File: src/rtl/pid_regfile_pkg.sv
// Shared register map for the multi-channel PID register bank: per-channel word offsets,
// STATUS bit positions and the CTRL commit bit.
package pid_regfile_pkg;

    localparam logic [3:0] OFF_P      = 4'd0;
    localparam logic [3:0] OFF_I      = 4'd1;
    localparam logic [3:0] OFF_D      = 4'd2;
    localparam logic [3:0] OFF_SP     = 4'd3;
    localparam logic [3:0] OFF_CTRL   = 4'd4;
    localparam logic [3:0] OFF_STATUS = 4'd12;
    localparam logic [3:0] OFF_S_I    = 4'd13;
    localparam logic [3:0] OFF_PID_O  = 4'd14;
    localparam logic [3:0] OFF_PWM_O  = 4'd15;

    localparam int N_SHADOW   = 4;
    localparam int N_RW_WORDS = 12;

    localparam int ST_PENDING      = 0;
    localparam int ST_STALE        = 1;
    localparam int ST_WR_ERR       = 2;
    localparam int CTRL_COMMIT_BIT = 0;

    function automatic logic is_ro_offset(input logic [3:0] off);
        return off >= OFF_STATUS;
    endfunction

endpackage

File: src/rtl/pid_regfile_ch.sv
// One PID channel: shadow/active coefficients, scratch words, capture registers, status
// and (with PIDRF_STALE_EN) the sensor-staleness watchdog.
module pid_regfile_ch
    import pid_regfile_pkg::*;
#(
    parameter int DATA_W = 16
`ifdef PIDRF_STALE_EN
    ,
    parameter int STALE_MAX = 1000
`endif
) (
    input  logic              clk_in,
    input  logic              reset,
    input  logic              wr_en_i,
    input  logic [3:0]        wr_off_i,
    input  logic [DATA_W-1:0] wr_data_i,
    input  logic              commit_i,
    input  logic              err_set_i,
    input  logic              status_clr_i,
    input  logic              sens_data_rdy_i,
    input  logic [DATA_W-1:0] sens_data_i,
    input  logic [DATA_W-1:0] pid_o_i,
    input  logic [DATA_W-1:0] pwm_o_i,
    input  logic [3:0]        rd_off_i,
    output logic [DATA_W-1:0] rd_word_o,
    output logic [DATA_W-1:0] p_o,
    output logic [DATA_W-1:0] i_o,
    output logic [DATA_W-1:0] d_o,
    output logic [DATA_W-1:0] sp_o,
    output logic [DATA_W-1:0] s_o,
    output logic              stale_o
);

    logic [DATA_W-1:0] regs   [N_RW_WORDS];
    logic [DATA_W-1:0] active [N_SHADOW];
    logic [DATA_W-1:0] s_i_q;
    logic [DATA_W-1:0] pid_q;
    logic [DATA_W-1:0] pwm_q;
    logic [DATA_W-1:0] status;
    logic              pending;
    logic              wr_err_q;
    logic              stale;
    logic              commit_now;
    logic              reg_wr;
    logic              shadow_wr;

    assign commit_now = commit_i
                      || (wr_en_i && (wr_off_i == OFF_CTRL) && wr_data_i[CTRL_COMMIT_BIT]);
    assign reg_wr     = wr_en_i && (wr_off_i != OFF_CTRL) && !is_ro_offset(wr_off_i);
    assign shadow_wr  = wr_en_i && (wr_off_i <= OFF_SP);

    // Commit copies the shadow as it stood before this cycle's host write, so a
    // colliding write lands only in the shadow and leaves the channel pending.
    always_ff @(posedge clk_in) begin
        if (reset) begin
            for (int k = 0; k < N_RW_WORDS; k++) regs[k] <= '0;
            for (int k = 0; k < N_SHADOW; k++) active[k] <= '0;
            pending  <= 1'b0;
            wr_err_q <= 1'b0;
            s_i_q    <= '0;
            pid_q    <= '0;
            pwm_q    <= '0;
        end else begin
            if (commit_now) begin
                for (int k = 0; k < N_SHADOW; k++) active[k] <= regs[k];
            end
            if (reg_wr) regs[wr_off_i] <= wr_data_i;
            if (shadow_wr) pending <= 1'b1;
            else if (commit_now) pending <= 1'b0;
            if (err_set_i) wr_err_q <= 1'b1;
            else if (status_clr_i) wr_err_q <= 1'b0;
            if (sens_data_rdy_i) s_i_q <= sens_data_i;
            pid_q <= pid_o_i;
            pwm_q <= pwm_o_i;
        end
    end

`ifdef PIDRF_STALE_EN
    localparam int CNT_W = $clog2(STALE_MAX + 1);
    logic [CNT_W-1:0] stale_cnt;

    always_ff @(posedge clk_in) begin
        if (reset) stale_cnt <= '0;
        else if (sens_data_rdy_i) stale_cnt <= '0;
        else if (stale_cnt != CNT_W'(STALE_MAX)) stale_cnt <= stale_cnt + 1'b1;
    end

    assign stale = (stale_cnt == CNT_W'(STALE_MAX));
`else
    assign stale = 1'b0;
`endif

    always_comb begin
        status            = '0;
        status[ST_PENDING] = pending;
        status[ST_STALE]   = stale;
        status[ST_WR_ERR]  = wr_err_q;
    end

    always_comb begin
        rd_word_o = '0;
        case (rd_off_i)
            OFF_CTRL:   rd_word_o = '0;
            OFF_STATUS: rd_word_o = status;
            OFF_S_I:    rd_word_o = s_i_q;
            OFF_PID_O:  rd_word_o = pid_q;
            OFF_PWM_O:  rd_word_o = pwm_q;
            default:    rd_word_o = regs[rd_off_i];
        endcase
    end

    assign p_o     = active[OFF_P[1:0]];
    assign i_o     = active[OFF_I[1:0]];
    assign d_o     = active[OFF_D[1:0]];
    assign sp_o    = active[OFF_SP[1:0]];
    assign s_o     = s_i_q;
    assign stale_o = stale;

endmodule

File: src/rtl/pid_regfile.sv
// N_CH-channel PID register bank: host address decode, write rejection and read mux.
// Define PIDRF_STALE_EN to build the per-channel sensor-staleness watchdogs.
module pid_regfile
    import pid_regfile_pkg::*;
#(
    parameter int N_CH      = 4,
    parameter int DATA_W    = 16,
    parameter int STALE_MAX = 1000,
    parameter int CH_W      = (N_CH > 1) ? $clog2(N_CH) : 1,
    parameter int ADDR_W    = CH_W + 4
) (
    input  logic                   clk_in,
    input  logic                   reset,
    input  logic                   wr_en_i,
    input  logic [ADDR_W-1:0]      wr_addr_i,
    input  logic [DATA_W-1:0]      wr_data_i,
    output logic                   wr_err_o,
    input  logic                   rd_en_i,
    input  logic [ADDR_W-1:0]      rd_addr_i,
    output logic [DATA_W-1:0]      rd_data_o,
    output logic                   rd_valid_o,
    input  logic [N_CH-1:0]        commit_i,
    input  logic [N_CH-1:0]        sens_data_rdy_i,
    input  logic [N_CH*DATA_W-1:0] sens_data_i,
    input  logic [N_CH*DATA_W-1:0] pid_o_i,
    input  logic [N_CH*DATA_W-1:0] pwm_o_i,
    output logic [N_CH*DATA_W-1:0] p_o,
    output logic [N_CH*DATA_W-1:0] i_o,
    output logic [N_CH*DATA_W-1:0] d_o,
    output logic [N_CH*DATA_W-1:0] sp_o,
    output logic [N_CH*DATA_W-1:0] s_o,
    output logic [N_CH-1:0]        stale_o
);

    if (N_CH < 1 || N_CH > 16 || STALE_MAX < 1) begin : g_bad_params
        $error("pid_regfile: N_CH must be 1..16 and STALE_MAX at least 1");
    end

    logic [CH_W-1:0]   wr_ch;
    logic [3:0]        wr_off;
    logic [CH_W-1:0]   rd_ch;
    logic [3:0]        rd_off;
    logic              wr_ch_ok;
    logic              wr_reject;
    logic              wr_legal;
    logic [DATA_W-1:0] rd_mux;
    logic [DATA_W-1:0] ch_rd_word [N_CH];

    assign wr_ch     = wr_addr_i[ADDR_W-1:4];
    assign wr_off    = wr_addr_i[3:0];
    assign rd_ch     = rd_addr_i[ADDR_W-1:4];
    assign rd_off    = rd_addr_i[3:0];
    assign wr_ch_ok  = {1'b0, wr_ch} < (CH_W + 1)'(N_CH);
    assign wr_reject = wr_en_i && (!wr_ch_ok || is_ro_offset(wr_off));
    assign wr_legal  = wr_en_i && !wr_reject;

    for (genvar c = 0; c < N_CH; c++) begin : g_ch
        logic ch_wr_hit;
        logic ch_rd_hit;

        assign ch_wr_hit = (wr_ch == CH_W'(c));
        assign ch_rd_hit = (rd_ch == CH_W'(c));

        pid_regfile_ch #(
            .DATA_W          (DATA_W)
`ifdef PIDRF_STALE_EN
            ,
            .STALE_MAX       (STALE_MAX)
`endif
        ) u_ch (
            .clk_in          (clk_in),
            .reset           (reset),
            .wr_en_i         (wr_legal && ch_wr_hit),
            .wr_off_i        (wr_off),
            .wr_data_i       (wr_data_i),
            .commit_i        (commit_i[c]),
            .err_set_i       (wr_reject && ch_wr_hit),
            .status_clr_i    (rd_en_i && ch_rd_hit && (rd_off == OFF_STATUS)),
            .sens_data_rdy_i (sens_data_rdy_i[c]),
            .sens_data_i     (sens_data_i[c*DATA_W +: DATA_W]),
            .pid_o_i         (pid_o_i[c*DATA_W +: DATA_W]),
            .pwm_o_i         (pwm_o_i[c*DATA_W +: DATA_W]),
            .rd_off_i        (rd_off),
            .rd_word_o       (ch_rd_word[c]),
            .p_o             (p_o[c*DATA_W +: DATA_W]),
            .i_o             (i_o[c*DATA_W +: DATA_W]),
            .d_o             (d_o[c*DATA_W +: DATA_W]),
            .sp_o            (sp_o[c*DATA_W +: DATA_W]),
            .s_o             (s_o[c*DATA_W +: DATA_W]),
            .stale_o         (stale_o[c])
        );
    end

    // Addresses beyond the last channel match no entry and read back as zero.
    always_comb begin
        rd_mux = '0;
        for (int c = 0; c < N_CH; c++) begin
            if (rd_ch == CH_W'(c)) rd_mux = ch_rd_word[c];
        end
    end

    always_ff @(posedge clk_in) begin
        if (reset) begin
            rd_data_o  <= '0;
            rd_valid_o <= 1'b0;
            wr_err_o   <= 1'b0;
        end else begin
            rd_valid_o <= rd_en_i;
            if (rd_en_i) rd_data_o <= rd_mux;
            wr_err_o   <= wr_reject;
        end
    end

endmodule
File: config.mk
export PLATFORM = ihp-sg13g2
export DESIGN_NAME = pid_regfile
export DESIGN_NICKNAME = d
export VERILOG_FILES = /design/src/rtl/pid_regfile_pkg.sv /design/src/rtl/pid_regfile_ch.sv /design/src/rtl/pid_regfile.sv
export SDC_FILE = /design/constraint.sdc
export NUM_CORES = 2
export LEC_CHECK = 0
export CORE_MARGIN = 22
export CORE_UTILIZATION = 61
export DETAILED_ROUTE_END_ITERATION = 6
export DONT_BUFFER_PORTS = 1
export PLACE_DENSITY = 0.82
export REMOVE_ABC_BUFFERS = 1
export SLEW_MARGIN = 20
export SYNTH_ARGS = -nofsm -noshare
export SYNTH_HDL_FRONTEND = slang
export SYNTH_HIERARCHICAL = 1
export SYNTH_SLANG_ARGS = --single-unit
export TNS_END_PERCENT = 1
File: constraint.sdc
create_clock -name clk_in -period 2.3 [get_ports clk_in]
set_clock_uncertainty 0.1 [all_clocks]
set_input_delay 0.46 -clock clk_in [delete_from_list [all_inputs] [get_ports clk_in]]
set_output_delay 0.46 -clock clk_in [all_outputs]
set_load 0.1 [all_outputs]
Word level (Yosys, flattened, before mapping)
Memory sizes are Yosys's and may differ from the RTL's.
Cells that the tools add are included.

cells by class
  reduce and logical (&&, ||, !) cells = 58
  bitwise logic cells = 16
  muxes and demuxes = 78
  eq/ne operators = 13
  magnitude comparators = 2

operators with widths
  kind                                                      number
  2-to-1 mux 16 bit                                         24
  one-hot mux 16 bit (5 select lines)                       4
  OR reduction 16 bit                                       4
  2-to-1 mux 1 bit                                          46
  logical AND 1 bit                                         38
  == test 4 bit, second input constant                      4
  2-to-1 mux 4 bit                                          4
  bitwise OR 1 bit                                          16
  nonzero test 2 bit                                        8
  == test 2 bit, second input constant                      4
  == test 4 x 3 -> 1 bit, second input constant             2
  == test 2 x 1 -> 1 bit, second input constant             2
  greater-or-equal comparator 4 bit, second input constant  1
  <= comparator 4 x 2 -> 1 bit, second input constant       1
  zero test 2 bit                                           2
  logical OR 1 bit                                          4
  != test 4 x 3 -> 1 bit, second input constant             1
  zero test 1 bit                                           2

storage, ports and cells
  bits of input ports = 232
  memories kept = 8
  bits in writable memories = 1024
  bits in registers = 218
  output and inout port bits = 342

memory list
  name                 depth  width  read ports  clocked after memory_dff  write ports  RTL line              text
  g_ch[0].u_ch.regs    12     16     5           0                         12           pid_regfile_ch.sv:34  logic [DATA_W-1:0] regs [N_RW_WORDS];
  g_ch[1].u_ch.regs    12     16     5           0                         12           pid_regfile_ch.sv:34
  g_ch[2].u_ch.regs    12     16     5           0                         12           pid_regfile_ch.sv:34
  g_ch[3].u_ch.regs    12     16     5           0                         12           pid_regfile_ch.sv:34
  g_ch[0].u_ch.active  4      16     4           0                         4            pid_regfile_ch.sv:35  logic [DATA_W-1:0] active [N_SHADOW];
  g_ch[1].u_ch.active  4      16     4           0                         4            pid_regfile_ch.sv:35
  2 more memories      --     --     --          --                        --           --

Depth between registers and ports, before layout
  depth in word-level cells = 12
  gate-level depth with buffers = 10
  gate-level depth less buffers = 7

By module
The synthesis kept the hierarchy.

modules (own cells, without submodules)
  module                             area each (um^2)  cells each  instances
  pid_regfile_ch (g_ch[1].u_ch ...)  26302.7           1406        3
  pid_regfile_ch (g_ch[0].u_ch)      26150.8           1382        1
  pid_regfile                        2607.3            161         1

Least setup slack after synthesis
No wires, ideal clock.

  path kind = input to register
  start point = in wr_addr_i[3]
  end point = mem g_ch[0].u_ch.regs[3][10]
  path slack = 543 ps
  stages = 9
  required time = 2073 ps
  arrival = 1530 ps
  cell sequence = nand2_1 > nand2_1 > nor3_1 > nand3b_1 > buf_4 > nor4_2 > buf_8 > nand2_2 > o21ai_1

RTL lines
  what                RTL line              text
  start: declaration  pid_regfile.sv:15     input logic [ADDR_W-1:0] wr_addr_i,
  end: declaration    pid_regfile_ch.sv:34

==> results.toml <==
[floorplanning]
core_um2 = 175000
fp.dieArea_um2 = 215000
io_pins = 574
die_h_um = 464
taps = 0
fp.dieW_um = 464
rows = 110
initial_core_util_pct = 61.7

[clock_network]
cts-root-buf = "buf_16"
cts_buffers = 197
clock_sinks = 1178
cts_max_level = 5
insertion_delay_ns = 0.42
cts_buffer_depth = 4
cts_tree = "built"
clkTransAtPathRegs_ns = 0.02

[finish]
fillCellCount = 6429
finalNonFillerCells = 7546
seqCellArea_um2 = 57700
antennaDiodeCount = 0
area.growth.synth_to_final_pct = 23.4
multi_input_area_um2 = 43500
nets = 7767
layout-drive-gt1-share_pct = 12.3

[grt]
grt_pass1_wl_mm = 390
antenna_found_initial = 1
grt.busiest_layer = "Metal2"
grtUsageTotal_pct = 15.6
use_metal2_pct = 40.6
grt_max_degree = 342
grt_use_metal4_pct = 1.62
grt_overflow = 0
grt_pass1_vias = 47300
grt_use_metal3_pct = 22.3

[yosys]
synth_cells = 5761
avgSynthCellArea_um2 = 18.7
yosysUniqueCellTypes = 34
ys_ff_latch = 1178
syn_area_um2 = 108000
synth_seq_area_share_pct = 53.6
yosys_warnings = 15

[sta]
worst_slew_pin_slew_ns = 0.562
setup_viol = 0
layout_min_cycle_time_ns = 2.09
finalSetupTns_ns = 0
fmax_mhz = 479
relSlewSlack_pct = 77.6
rsz0062_at_grt = "true"
hold_viol_final = 0
fin_crit_sh_pct = 90.9
holdWs_ns = 0.0497
slew_viol_final = 0
drv_fanout = 7

[route]
drc = 0
wire_per_inst_um = 36.7
final_antenna_net_count = 0
wirelength_mm = 277
vias = 49900
firstDrtPassIters = 6
dr.first_iter.drc_count = 4355
viasPerCell = 6.61

[power_and_ir_drop]
power_leakage_nw = 3740
irDropWorstVdd_mv = 15.7
power.total_w = 0.0506
pwr_density_cell_nw_per_um2 = 381

[placed_design]
port_buffers = 0
place_inst = 7069
dpl.hpwl_mm = 174
gp_congestion = 0.550

[worst_setup_path]
cp-endpoint = "rd_data_o[13]"
r2r_cells = 5
r2r-end = "rd_data_o[13]"
r2r-start = "g_ch[3].u_ch/s_o[13]"
worstPathArrival_ns = 2.26
required_ns = 2.47
criticalPathCategory = "in -> reg"
startpoint_type = "input pin"
setup.worst_path.start = "rd_addr_i[0]"
cp_max_fo = 154
crit_path_end_kind = "register"
r2r_setup_slack_ns = 0.56

[status]
status = "finished, violations left"
violations = "max-fanout violations"

[worst_hold_path]
hold_depth = 2
hold_path_class = "in -> reg"

[flow_run]
cap_violations = 0
power breakdown:
| group | internal, W | switching (W) |
|---|---|---|
| Sequential | 0.0280 | 0.000266 |
| Clock | 0.0133 | 0.00671 |
| Combinational | 0.00108 | 0.00125 |
| Total | 0.0424 | 0.00823 |
kinds of logic after synthesis:
group	synth area share [%]
AND/OR/NAND/NOR	18.8
flip-flops	53.6
buffers and inverters	6.04
other	0.0607
AO/OA/AOI/OAI	11.7
multiplexers	9.80
per-stage QoR:
step	area, um^2	worst slack [ns]	util [%]
after floorplan	110000	-0.626	-
after global placement	118000	-0.872	67.8
after detailed placement	118000	-1.15	67.8
after CTS	132000	-0.364	75.6
after global routing	133000	-0.140	76.1
final	133000	0.210	76.1
synthesized netlist by cell type (all sizes together):
| library cell | count | area share [%] |
|---|---|---|
| nor4 | 79 | 1.2 |
| a22oi | 56 | 0.56 |
| nor3 | 49 | 0.48 |
| buf | 582 | 5.9 |
| or3 | 6 | 0.071 |
| and4 | 1 | 0.013 |
| and2 | 6 | 0.051 |
| dfrbpq | 1178 | 54 |
| a21o | 9 | 0.11 |
| nand4 | 1 | 0.010 |
| a221oi | 83 | 1.1 |
| nand3b | 2 | 0.024 |
| nand3 | 274 | 2.3 |
| nand2 | 628 | 5.2 |
| mux4 | 123 | 4.4 |
| nor2b | 325 | 2.7 |
| nand2b | 655 | 5.6 |
| tiehi | 5 | 0.034 |
| tielo | 4 | 0.027 |
| inv | 29 | 0.15 |
| o21ai | 839 | 7.1 |
| nor2 | 120 | 0.81 |
| a21oi | 332 | 2.8 |
| or2 | 52 | 0.44 |
| mux2 | 323 | 5.4 |
worst max-delay path, cell delays in order:
cell	delay [ns]
buf_16	0.26
nor2b_2	0.24
buf_1	0.20
a221oi_1	0.15
nor4_1	0.28
buf_2	0.18
mux2_1	0.15
nor2_1	0.07
nor4_1	0.15
per-layer routing:
layer	part of all wire, %	routed length [um]
Metal5	0.080	221
Metal4	8.1	22500
Metal3	40	111000
Metal2	52	143000
sequential cells by signal, indices dropped and copies added (netlist names):
register,count
g_ch.u_ch/active,256
g_ch.u_ch/pwm_q,64
g_ch.u_ch/s_o,64
g_ch.u_ch/pending,4
rd_valid_o,1
g_ch.u_ch/pid_q,64
wr_err_o,1
rd_data_o,16
g_ch.u_ch/wr_err_q,4
g_ch.u_ch/regs,704
layout by cell type, fill, tap and decap left out, types with 180 or more instances in the layout:
| master | count |
|---|---|
| dfrbpq_1 | 1178 |
| tiehi | 1178 |
| o21ai_1 | 839 |
| nand2b_1 | 648 |
| buf_1 | 374 |
| nand2_1 | 353 |
| a21oi_1 | 331 |
| mux2_1 | 323 |
| nor2b_1 | 323 |
| nand2_2 | 275 |
| nand3_1 | 274 |
| dlygate4sd3_1 | 235 |
| buf_16 | 224 |
| buf_8 | 180 |
repair_timing:
| action | 4_1_cts | 5_1_grt |
|---|---|---|
| cloned | 0 | 4 |
| pin swaps | 14 | 16 |
| setup endpoints to repair | 588 | 635 |
| endpoints found under the hold margin | 197 | 5 |
| resized for setup | 20 | 72 |
| setup buffers | 12 | 15 |
| hold buffers | 229 | 6 |
cell type report:
type | count | area share, %
clock buffers | 210 | 7.17
tie cells | 1182 | 6.46
multi-input cells | 3963 | 32.7
flip-flops and latches | 1178 | 43.4
inverters | 29 | 0.120
repair buffers | 984 | 10.1
worst min-delay path by stage:
| stage | from | endpoint | slack (ns) |
|---|---|---|---|
| after CTS | sens_data_rdy_i[3] | g_ch[3].u_ch/s_o[6] | 0.0007 |
| after detailed placement | g_ch[2].u_ch/regs[7][7] | g_ch[2].u_ch/regs[7][7] | 0.19 |
| after floorplan | g_ch[0].u_ch/pending | g_ch[0].u_ch/pending | 0.17 |
| after global routing | wr_data_i[9] | g_ch[1].u_ch/regs[2][9] | -0.006 |
| after global placement | g_ch[0].u_ch/regs[11][8] | g_ch[0].u_ch/regs[11][8] | 0.19 |
| final | wr_data_i[7] | g_ch[2].u_ch/regs[3][7] | 0.05 |
(Power assumes the default switching activity.)
